===== src/rtl/spi_tx_arbiter.sv =====
// Round-robin arbiter sharing one spi_tx serialiser between NREQ requesters.
// Latches word/width/divider at grant, forces an idle gap after each transfer and aborts hung transfers.
module spi_tx_arbiter #(
    parameter int NREQ           = 3,
    parameter int GAP_CYCLES     = 4,
    parameter int TIMEOUT_CYCLES = 1048576
) (
    input  logic                    clk,
    input  logic                    nrst,
    input  logic [NREQ-1:0]         req_valid,
    input  logic [NREQ*32-1:0]      req_data,
    input  logic [NREQ*5-1:0]       req_width,
    output logic [NREQ-1:0]         req_ready,
    output logic [NREQ-1:0]         req_done,
    input  logic [15:0]             bit_period_cfg,
    output logic                    spi_start,
    output logic [31:0]             spi_data,
    output logic [4:0]              spi_width,
    output logic [15:0]             spi_bit_period,
    input  logic                    spi_busy,
    input  logic                    spi_done,
    output logic [$clog2(NREQ)-1:0] owner,
    output logic                    active,
    output logic                    timeout_err,
    input  logic                    err_clear
);

    localparam int OW = $clog2(NREQ);

    typedef enum logic [1:0] {
        IDLE,
        WAIT_DONE,
        GAP
    } state_t;

    state_t          state_q, state_d;
    logic [OW-1:0]   rrPtr_q, rrPtr_d;
    logic [OW-1:0]   owner_q, owner_d;
    logic            active_q, active_d;
    logic [NREQ-1:0] reqReady_q, reqReady_d;
    logic [NREQ-1:0] reqDone_q, reqDone_d;
    logic            spiStart_q, spiStart_d;
    logic [31:0]     spiData_q, spiData_d;
    logic [4:0]      spiWidth_q, spiWidth_d;
    logic [15:0]     spiBitPeriod_q, spiBitPeriod_d;
    logic            timeoutErr_q, timeoutErr_d;
    logic [31:0]     toCnt_q, toCnt_d;
    logic [31:0]     gapCnt_q, gapCnt_d;

    logic [OW-1:0]   winner;
    logic            found;
    int              idx;

    // First asserted request at or after the round-robin pointer, wrapping modulo NREQ.
    always_comb begin
        winner = '0;
        found  = 1'b0;
        idx    = 0;
        for (int k = 0; k < NREQ; k++) begin
            idx = int'(rrPtr_q) + k;
            if (idx >= NREQ) idx = idx - NREQ;
            if (!found && req_valid[idx]) begin
                winner = OW'(idx);
                found  = 1'b1;
            end
        end
    end

    always_ff @(posedge clk) begin
        if (!nrst) begin
            state_q        <= IDLE;
            rrPtr_q        <= '0;
            owner_q        <= '0;
            active_q       <= 1'b0;
            reqReady_q     <= '0;
            reqDone_q      <= '0;
            spiStart_q     <= 1'b0;
            spiData_q      <= '0;
            spiWidth_q     <= '0;
            spiBitPeriod_q <= '0;
            timeoutErr_q   <= 1'b0;
            toCnt_q        <= '0;
            gapCnt_q       <= '0;
        end else begin
            state_q        <= state_d;
            rrPtr_q        <= rrPtr_d;
            owner_q        <= owner_d;
            active_q       <= active_d;
            reqReady_q     <= reqReady_d;
            reqDone_q      <= reqDone_d;
            spiStart_q     <= spiStart_d;
            spiData_q      <= spiData_d;
            spiWidth_q     <= spiWidth_d;
            spiBitPeriod_q <= spiBitPeriod_d;
            timeoutErr_q   <= timeoutErr_d;
            toCnt_q        <= toCnt_d;
            gapCnt_q       <= gapCnt_d;
        end
    end

    always_comb begin
        state_d        = state_q;
        rrPtr_d        = rrPtr_q;
        owner_d        = owner_q;
        active_d       = active_q;
        reqReady_d     = '0;
        reqDone_d      = '0;
        spiStart_d     = 1'b0;
        spiData_d      = spiData_q;
        spiWidth_d     = spiWidth_q;
        spiBitPeriod_d = spiBitPeriod_q;
        timeoutErr_d   = timeoutErr_q;
        toCnt_d        = toCnt_q;
        gapCnt_d       = gapCnt_q;

        // A timeout later in this block overrides the clear.
        if (err_clear) timeoutErr_d = 1'b0;

        case (state_q)
            IDLE: begin
                if (found && !spi_busy) begin
                    spiData_d      = req_data[32*winner +: 32];
                    spiWidth_d     = req_width[5*winner +: 5];
                    spiBitPeriod_d = bit_period_cfg;
                    owner_d        = winner;
                    reqReady_d     = NREQ'(1) << winner;
                    spiStart_d     = 1'b1;
                    active_d       = 1'b1;
                    rrPtr_d        = (int'(winner) == NREQ - 1) ? '0 : winner + 1'b1;
                    toCnt_d        = '0;
                    state_d        = WAIT_DONE;
                end
            end
            WAIT_DONE: begin
                toCnt_d = toCnt_q + 32'd1;
                if (spi_done || (TIMEOUT_CYCLES != 0 && toCnt_q == 32'(TIMEOUT_CYCLES - 1))) begin
                    if (!spi_done) timeoutErr_d = 1'b1;
                    reqDone_d = NREQ'(1) << owner_q;
                    active_d  = 1'b0;
                    gapCnt_d  = '0;
                    state_d   = (GAP_CYCLES == 0) ? IDLE : GAP;
                end
            end
            GAP: begin
                if (gapCnt_q == 32'(GAP_CYCLES - 1)) begin
                    state_d = IDLE;
                end else begin
                    gapCnt_d = gapCnt_q + 32'd1;
                end
            end
            default: state_d = IDLE;
        endcase
    end

    assign req_ready      = reqReady_q;
    assign req_done       = reqDone_q;
    assign spi_start      = spiStart_q;
    assign spi_data       = spiData_q;
    assign spi_width      = spiWidth_q;
    assign spi_bit_period = spiBitPeriod_q;
    assign owner          = owner_q;
    assign active         = active_q;
    assign timeout_err    = timeoutErr_q;

endmodule


===== config.mk =====
export PLATFORM = asap7
export DESIGN_NAME = spi_tx_arbiter
export DESIGN_NICKNAME = d
export VERILOG_FILES = /design/src/rtl/spi_tx_arbiter.sv
export SDC_FILE = /design/constraint.sdc
export NUM_CORES = 1
export LEC_CHECK = 0
export BUFFER_PORTS_ARGS = -buffer_cell BUFx2_ASAP7_75t_R
export CORE_MARGIN = 1
export CORE_UTILIZATION = 55
export CORNER = TC
export DETAILED_ROUTE_END_ITERATION = 16
export HOLD_SLACK_MARGIN = 3.0
export PLACE_DENSITY_LB_ADDON = 0.1
export SLEW_MARGIN = 20
export SYNTH_ARGS = -nofsm -noshare
export SYNTH_HDL_FRONTEND = slang
export SYNTH_SLANG_ARGS = --single-unit

===== constraint.sdc =====
# times in ps, capacitances in fF
create_clock -name clk -period 1030 [get_ports clk]
set_clock_uncertainty 20 [all_clocks]
set_input_delay 51.5 -clock clk [delete_from_list [all_inputs] [get_ports clk]]
set_output_delay 51.5 -clock clk [all_outputs]
set_load 5 [all_outputs]

==> results.json, run 1 <==
{
  "outcome": "complete, no violations",
  "cp_max_fo": 30,
  "syn_inst": 865,
  "powerDensity_mw_per_mm2": 3250,
  "die_h_um": 15.8,
  "drv_cap": 0,
  "cp.required_ps": 1080,
  "place_hpwl_um": 1640,
  "wirelength_um": 2310,
  "avgSynthCellArea_um2": 0.121,
  "port_buffers": 198,
  "drive_gt1_frac": 0.499,
  "ys_top_cells_by_count": "131 x DFFHQNx1, 104 x INVx1, 91 x AND2x2, 71 x OA211x2, 65 x AO21x1",
  "core_area_um2": 186,
  "die_area_um2": 250,
  "synth.top_cell.area_share": 0.364,
  "tightest_slew_ps": 238,
  "slew_violations": 0,
  "die_w_um": 15.8,
  "criticalPathCategory": "reg -> reg",
  "vdd_drop_max_uv": 1020,
  "ios": 199,
  "timing.slew.headroom": 0.258,
  "place.gp.congestion": 0.583,
  "synth_area_um2": 105,
  "critPathLaunchType": "flip-flop",
  "area.growth.synth_to_final_pct": 20.0,
  "hold_path.class": "in -> reg",
  "cp-end-kind": "flip-flop",
  "htreeDepth": 4,
  "synth_top_flop_cell": "DFFHQNx1",
  "antenna_left": 0,
  "grt_pass1_wl_um": 3630,
  "drc": 0,
  "fp-row-count": 50,
  "cts_buffers": 17,
  "yosysSeqAreaShare": 0.364,
  "overflow": 0,
  "start_util": 0.565,
  "finalHoldViolCount": 0,
  "cts.reportedPaths.clkPinSlew_ps": 15,
  "vias": 8193,
  "fin_crit_sh": 0.442,
  "syn_nets": 1000,
  "yosysWarningCount": 1,
  "final_nets": 1188,
  "fmax_mhz": 2200,
  "finalSetupViolations": 0,
  "grt_usage": 0.113,
  "cts_tree": "done",
  "cts_setup_buffers": 0,
  "rsz0062_at_grt": "no",
  "insertion_delay_ps": 85,
  "setup-tns-final_ps": 0,
  "synth_top_area_cell": "DFFHQNx1",
  "grt_pass1_vias": 7666,
  "cts_resized": 0,
  "p_leak_nw": 120,
  "synth-seq-cells": 131,
  "routedWlPerCell_um": 1.98,
  "dr.pass1.iters": 4,
  "drt_iter0_markers": 130,
  "ys_types": 41,
  "hold_buffers": 24,
  "grt_max_degree": 85,
  "cts.path.max_buffers": 2,
  "synth.most_common_cell": "DFFHQNx1",
  "vias_per_cell": 7.03,
  "critPathArrivalTime_ps": 505,
  "period_minus_slack_ps": 455,
  "async_flop_share": 0,
  "cts.sinks": 131,
  "cts_root_buf": "BUFx4",
  "utilization": 0.678,
  "n_antenna_cell": 0,
  "yosys-top-cells-area": "DFFHQNx1 36%, OA211x2 7.9%, AND2x2 7.6%, OA21x2 6.2%, AO21x1 5.4%"
}
-- stage by stage --
stage	hold WS (ps)	total power (W)	instances	cell area, um^2	worst slack (ps)
2_1_floorplan	33.5	0.000230	865	105	694
3_5_place_dp	37.3	0.000248	1108	118	576
4_1_cts	10.8	0.000410	1164	126	570
5_1_grt	10.7	0.000419	1166	126	558
6_report	14.1	0.000410	1166	126	575
3_3_place_gp	37.1	0.000247	1106	118	581
-- power breakdown --
part / internal [W] / switching [W]
combinational: 0.0000385 / 0.0000429
clock: 0.0000960 / 0.0000687
sequential: 0.000161 / 0.00000274
total: 0.000295 / 0.000114
-- registers in the layout, indices dropped and copies added (netlist names) --
signal and count:
rrPtr_q 2, active 1, spi_width 5, req_done 3
spi_data 32, state_q 2, spi_start 1, gapCnt_q 32
owner 1, spi_bit_period 16, toCnt_q 32, req_ready 3
timeout_err 1
-- final cells by class --
type | count | area (um^2)
fill | 1039 | 59.9
sequential | 131 | 38.2
timing repair buffer | 231 | 17.2
clock buffer | 21 | 4.43
clock inverter | 11 | 1.30
inverter | 105 | 4.61
tap | 100 | 2.92
multi-input combinational | 567 | 57.3
-- layer usage --
metal | GRT usage | vias to the layer above | wire length, um | part of all wire
M3 | 0.201 | 479 | 1010 | 0.44
M1 | - | 3387 | - | -
M7 | 0 | - | 0 | 0
M2 | 0.237 | 4204 | 853 | 0.37
M6 | 0 | 0 | 0 | 0
M4 | 0.0805 | 121 | 323 | 0.14
M5 | 0.0403 | 2 | 117 | 0.051
-- cells by family (layout without fill, tap and decap cells) --
| family | Yosys count | after routing | synth area share |
|---|---|---|---|
| compound gates | 258 | 258 | 0.270 |
| buf+inv | 167 | 368 | 0.0899 |
| xor+xnor | 2 | 2 | 0.00306 |
| flops | 131 | 131 | 0.364 |
| simple gates | 307 | 307 | 0.273 |
-- layout by cell type (no fill, tap or decap), drive strengths merged --
cell type	instances
INV	115
OA211	71
CKINVDC	1
OR2	27
DFFHQN	131
XOR2	1
AND5	1
AO31	4
NAND3	3
AOI221	1
AOI22	1
AOI211	4
OR5	11
AO221	1
XNOR2	1
OR4	17
AND2	91
AND4	21
OAI21	21
AO21	66
NAND2	13
AND3	28
NOR3	5
OA22	1
OA31	2
NOR2	26
AOI21	14
AO32	7
OR3	64
BUF	252
AO22	1
OA21	64
-- path summary, 6_finish.rpt --
check / start / endpoint / slack, ps / cells after the start
max: state_q[0] / gapCnt_q[26] / 575 / 5
min: spi_done / state_q[0] / 14 / 5
max reg2reg: state_q[0] / gapCnt_q[26] / 575 / 5
min reg2reg: owner[1] / req_done[0] / 37 / 1
-- worst max-delay path: stages, from the launching register on --
cell and delay, ps:
DFFHQNx1 82, INVx1 43, AND2x2 69, AOI22x1 131, OA31x2 65, OA21x2 22
(Power assumes the default switching activity.)
==> run 2, diff against run 1 <==
--- a/config.mk
+++ b/config.mk
@@ -7,7 +7,7 @@
 export LEC_CHECK = 0
 export BUFFER_PORTS_ARGS = -buffer_cell BUFx2_ASAP7_75t_R
 export CORE_MARGIN = 1
-export CORE_UTILIZATION = 55
+export CORE_UTILIZATION = 50
 export CORNER = TC
 export DETAILED_ROUTE_END_ITERATION = 16
 export HOLD_SLACK_MARGIN = 3.0
==> constraint.sdc (replaced) <==
# times in ps, capacitances in fF
create_clock -name clk -period 375 [get_ports clk]
set_clock_uncertainty 20 [all_clocks]
set_input_delay 18.75 -clock clk [delete_from_list [all_inputs] [get_ports clk]]
set_output_delay 18.75 -clock clk [all_outputs]
set_load 5 [all_outputs]
==> run 2 against run 1 <==
Wire length up 12%. Die area up 8.7%. Utilization up 1.2 points. Fmax up 24%. Combinational power rose to 3.3 times the previous value.
==> results.json, run 2 (same netlist as run 1, synthesis figures left out) <==
{
  "die_w_um": 16.5,
  "setup-tns-final_ps": 0,
  "hold_path.class": "in -> reg",
  "vias_per_cell": 6.77,
  "grt_max_degree": 87,
  "port_buffers": 198,
  "cts_buffers": 17,
  "finalSetupViolations": 0,
  "r2r_start": "toCnt_q[7]",
  "cts_tree": "done",
  "vias": 9360,
  "endpoint": "timeout_err",
  "power.total_w": 0.00120,
  "vdd_drop_max_uv": 4140,
  "outcome": "complete, no violations",
  "start_util": 0.509,
  "routedWlPerCell_um": 1.86,
  "slowest_stage": "OR5x2",
  "critical_path.max_stage_delay_ps": 70,
  "highest_layer": "M5",
  "drc": 0,
  "place_hpwl_um": 1720,
  "grt_usage": 0.117,
  "rr_worst_depth": 8,
  "cp.required_ps": 426,
  "tightest_slew_ps": 131,
  "grt_pass1_vias": 8933,
  "r2r_setup_slack_ps": 9,
  "drv_cap": 0,
  "timing.slew.headroom": 0.590,
  "slew_violations": 0,
  "placed_area_um2": 121,
  "n_antenna_cell": 0,
  "cts_root_buf": "BUFx4",
  "finalHoldViolCount": 0,
  "reg2reg_to": "timeout_err",
  "cts.path.max_buffers": 2,
  "criticalPathCategory": "reg -> reg",
  "grt_pass1_wl_um": 4130,
  "htreeDepth": 4,
  "m3WireLength_um": 1210,
  "wirelength_um": 2580,
  "powerDensity_mw_per_mm2": 8450,
  "cp_max_fo": 6,
  "overflow": 0,
  "wl_m2_um": 930,
  "most-common-layout-cells": "407 x BUFx2, 131 x DFFHQNx1, 104 x INVx1",
  "dr.pass1.iters": 4,
  "fp-row-count": 53,
  "drive_gt1_frac": 0.583,
  "insertion_delay_ps": 85,
  "crit_start": "toCnt_q[7]",
  "cts.reportedPaths.clkPinSlew_ps": 16,
  "die_h_um": 16.5,
  "critPathLaunchType": "flip-flop",
  "critPathArrivalTime_ps": 417,
  "antenna_left": 0,
  "die_area_um2": 272,
  "ios": 199,
  "final_area_um2": 142,
  "cp_cell_sequence": "OR5x1, OR5x2, OR4x1, OR3x1, OA21x2, BUFx2, NOR2x1, BUFx2",
  "place.gp.congestion": 0.572,
  "rsz0062_at_grt": "no",
  "final_nets": 1399,
  "crit_top_cell": "BUFx2",
  "cp-end-kind": "flip-flop",
  "period_minus_slack_ps": 366,
  "wl_m4_um": 314,
  "fillers": 1076,
  "cts.sinks": 131,
  "fmax_mhz": 2730,
  "fin_crit_sh": 0.976,
  "core_area_um2": 206,
  "area.growth.synth_to_final_pct": 35.6,
  "p_leak_nw": 141,
  "whs_ps": 5.85,
  "drt_iter0_markers": 202,
  "final_common_cell": "BUFx2"
}
run 2: cell count changes in the layout (fill, tap and decap cells not counted):
cell          delta
OR5x2            +1
BUFx2          +184
CKINVDCx6p67     -1
BUFx24           +1
OR5x1            -1
CKINVDCx5p33     +1
BUFx3           +26
BUFx10           +1
INVx5            -1
run 2: final cells by class:
class / count / area (um^2) / share of cell area
Multi-Input combinational cell: 567 / 57.3 / 0.403
Sequential cell: 131 / 38.2 / 0.268
Timing Repair Buffer: 442 / 33.0 / 0.232
Clock buffer: 22 / 5.00 / 0.0351
Inverter: 105 / 4.61 / 0.0324
Tap cell: 106 / 3.09 / 0.0217
Clock inverter: 10 / 1.17 / 0.00819
run 2: timing repair:
item / CTS / global route
setup buffers: 0 / 0
endpoints found under the hold margin: 86 / 5
gates resized for setup: 0 / 1
hold buffers: 204 / 5
setup endpoints to repair: 0 / 1
run 2: worst min-delay path by stage:
stage,startpoint,endpoint,slack [ps],cells after the start
floorplan,nrst,spi_start,10,1
global placement,err_clear,timeout_err,29,3
detailed placement,err_clear,timeout_err,29,3
CTS,req_data[6],spi_data[6],3,5
global route,req_data[27],spi_data[27],4,5
finish,req_data[15],spi_data[15],6,5
run 2: critical path: cells and delay by family, from the launching register on:
kind | cells | cell delay [ps]
AND/OR/NAND/NOR | 5 | 213
flip-flops | 1 | 62
buffers and inverters | 2 | 39
AO/OA/AOI/OAI | 1 | 18
run 2: per-stage QoR:
step	std cells	worst slack (ps)	util
detailed placement	1142	24.6	0.586
CTS	1378	9.04	0.688
global route	1383	3.47	0.690
global placement	1142	28.8	0.586
finish	1383	9.19	0.690
floorplan	865	38.5	-
run 2: layer usage:
metal / track usage / up-vias
M7: 0 / -
M2: 0.249 / 4828
M3: 0.231 / 584
M1: - / 3808
M5: 0.0359 / 0
M4: 0.0598 / 140
M6: 0 / 0
run 2: power by group:
part           leakage [nW]  internal (W)  switching, W  total [W]
Sequential             29.0      0.000441    0.00000654   0.000448
Combinational           103      0.000138      0.000132   0.000270
Clock                  8.79      0.000297      0.000189   0.000486
Total                   141      0.000876      0.000327    0.00120
==> run 3, diff against run 2 <==
--- a/config.mk
+++ b/config.mk
@@ -7,7 +7,7 @@
 export LEC_CHECK = 0
 export BUFFER_PORTS_ARGS = -buffer_cell BUFx2_ASAP7_75t_R
 export CORE_MARGIN = 1
-export CORE_UTILIZATION = 50
+export CORE_UTILIZATION = 40
 export CORNER = TC
 export DETAILED_ROUTE_END_ITERATION = 16
 export HOLD_SLACK_MARGIN = 3.0
==> run 3 against run 2 <==
Combinational power decreased by 2%. Utilization fell by 14 points. Flip-flop and latch count is the same. Design area fell by 0.75%. Clock-buffer cell count increased by 2. Hold slack got worse by 1.2 ps. First-iteration DRC count down 6.9%. Largest cell class unchanged. Non-clock buffer count down 16.
==> results.json, run 3 (same netlist as run 1, synthesis figures left out) <==
{
  "antenna_left": 0,
  "routedWlPerCell_um": 1.89,
  "place_hpwl_um": 1790,
  "die_area_um2": 331,
  "period_minus_slack_ps": 368,
  "slew_violations": 0,
  "cts_buffers": 17,
  "drive_gt1_frac": 0.576,
  "ios": 199,
  "rsz0062_at_grt": "no",
  "final_area_um2": 141,
  "finalSetupViolations": 0,
  "grt_pass1_vias": 8895,
  "critPathArrivalTime_ps": 425,
  "vias": 9099,
  "setup-tns-final_ps": 0,
  "cts_setup_buffers": 0,
  "powerDensity_mw_per_mm2": 8480,
  "tightest_slew_ps": 118,
  "slowest_stage": "OR5x1",
  "critical_path.max_stage_delay_ps": 74,
  "vdd_drop_max_uv": 3920,
  "outcome": "complete, no violations",
  "insertion_delay_ps": 85,
  "vias_per_cell": 6.60,
  "htreeDepth": 4,
  "cp_cell_sequence": "OR5x1, NOR2x2, AO31x2, AOI22x1, BUFx6f, OR4x1, OA211x2",
  "drc": 0,
  "die_w_um": 18.2,
  "wirelength_um": 2600,
  "overflow": 0,
  "criticalPathCategory": "reg -> reg",
  "most-common-layout-cells": "391 x BUFx2, 131 x DFFHQNx1, 104 x INVx1",
  "fillers": 1481,
  "fin_crit_sh": 0.980,
  "cts.sinks": 131,
  "final_nets": 1383,
  "final_common_cell": "BUFx2",
  "fmax_mhz": 2720,
  "placed_area_um2": 121,
  "cts_tree": "done",
  "finalHoldViolCount": 0,
  "hold_path.class": "in -> reg",
  "die_h_um": 18.2,
  "cp_max_fo": 29,
  "p_leak_nw": 139,
  "cp.required_ps": 433,
  "grt_usage": 0.0957,
  "fp-row-count": 59,
  "area.growth.synth_to_final_pct": 34.6,
  "core_area_um2": 257,
  "critPathLaunchType": "flip-flop",
  "port_buffers": 198,
  "drv_cap": 0,
  "cp-end-kind": "flip-flop",
  "grt_max_degree": 87,
  "cts.reportedPaths.clkPinSlew_ps": 15,
  "cts.path.max_buffers": 2,
  "start_util": 0.408,
  "n_antenna_cell": 0,
  "dr.pass1.iters": 4,
  "drt_iter0_markers": 188,
  "timing.slew.headroom": 0.631,
  "place.gp.congestion": 0.568,
  "cts_root_buf": "BUFx4",
  "grt_pass1_wl_um": 4110
}
run 3: changes by cell type in the layout (fill, tap and decap cells not counted), sizes merged:
cell     change
INV          -2
BUF         -14
CKINVDC      -1
run 3: critical path: cells and delay by family (launching register included):
kind | cells | cell delay [ps]
AOI/OAI and AO/OA | 3 | 88
buffers and inverters | 1 | 30
DFF | 1 | 67
and+or+nand+nor | 3 | 143
run 3: path summary, 6_finish.rpt:
path,depth (start not counted),endpoint,slack (ps),from
max reg2reg,7,gapCnt_q[21],7,toCnt_q[1]
max,7,gapCnt_q[21],7,toCnt_q[1]
min,5,spi_data[18],5,req_data[18]
min reg2reg,1,gapCnt_q[16],36,gapCnt_q[16]
run 3: layout make-up:
type,count,area [um^2],share of cell area
Clock buffer,24,5.28,0.0374
Timing Repair Buffer,426,31.8,0.225
Sequential cell,131,38.2,0.270
Clock inverter,7,0.642,0.00454
Multi-Input combinational cell,567,57.3,0.406
Tap cell,118,3.44,0.0244
Inverter,105,4.61,0.0326
run 3: timing repair:
item                       4_1_cts  5_1_grt
resized for setup                0        0
setup endpoints to repair        0        0
hold endpoints to repair        89       10
hold buffers                   182       10
run 3: layer usage:
metal  wire (um)  up-vias  GRT usage
M1             -     3775          -
M2           999     4768      0.203
M3          1200      448      0.187
M4           296      108     0.0542
M5           101        0     0.0246
M6             0        0          0
M7             0        -          0
run 3: where the power goes:
group          internal, W  switching [W]  total [W]  leakage [nW]
registers         0.000442     0.00000667   0.000448          29.0
logic             0.000135       0.000130   0.000265           101
clock network     0.000305       0.000179   0.000485          8.77
total             0.000882       0.000316    0.00120           139
run 3: stage by stage:
| step | worst slack, ps | cells | utilization | hold WS, ps | power [W] |
|---|---|---|---|---|---|
| after floorplan | 38.5 | 865 | - | 10.3 | 0.000631 |
| after global placement | 24.9 | 1155 | 0.472 | 31.6 | 0.000687 |
| final | 7.41 | 1378 | 0.549 | 4.62 | 0.00120 |
| after detailed placement | 21.5 | 1155 | 0.472 | 31.5 | 0.000687 |
| after global routing | 5.40 | 1378 | 0.549 | 3.12 | 0.00123 |
| after CTS | 18.1 | 1368 | 0.547 | 3.24 | 0.00120 |
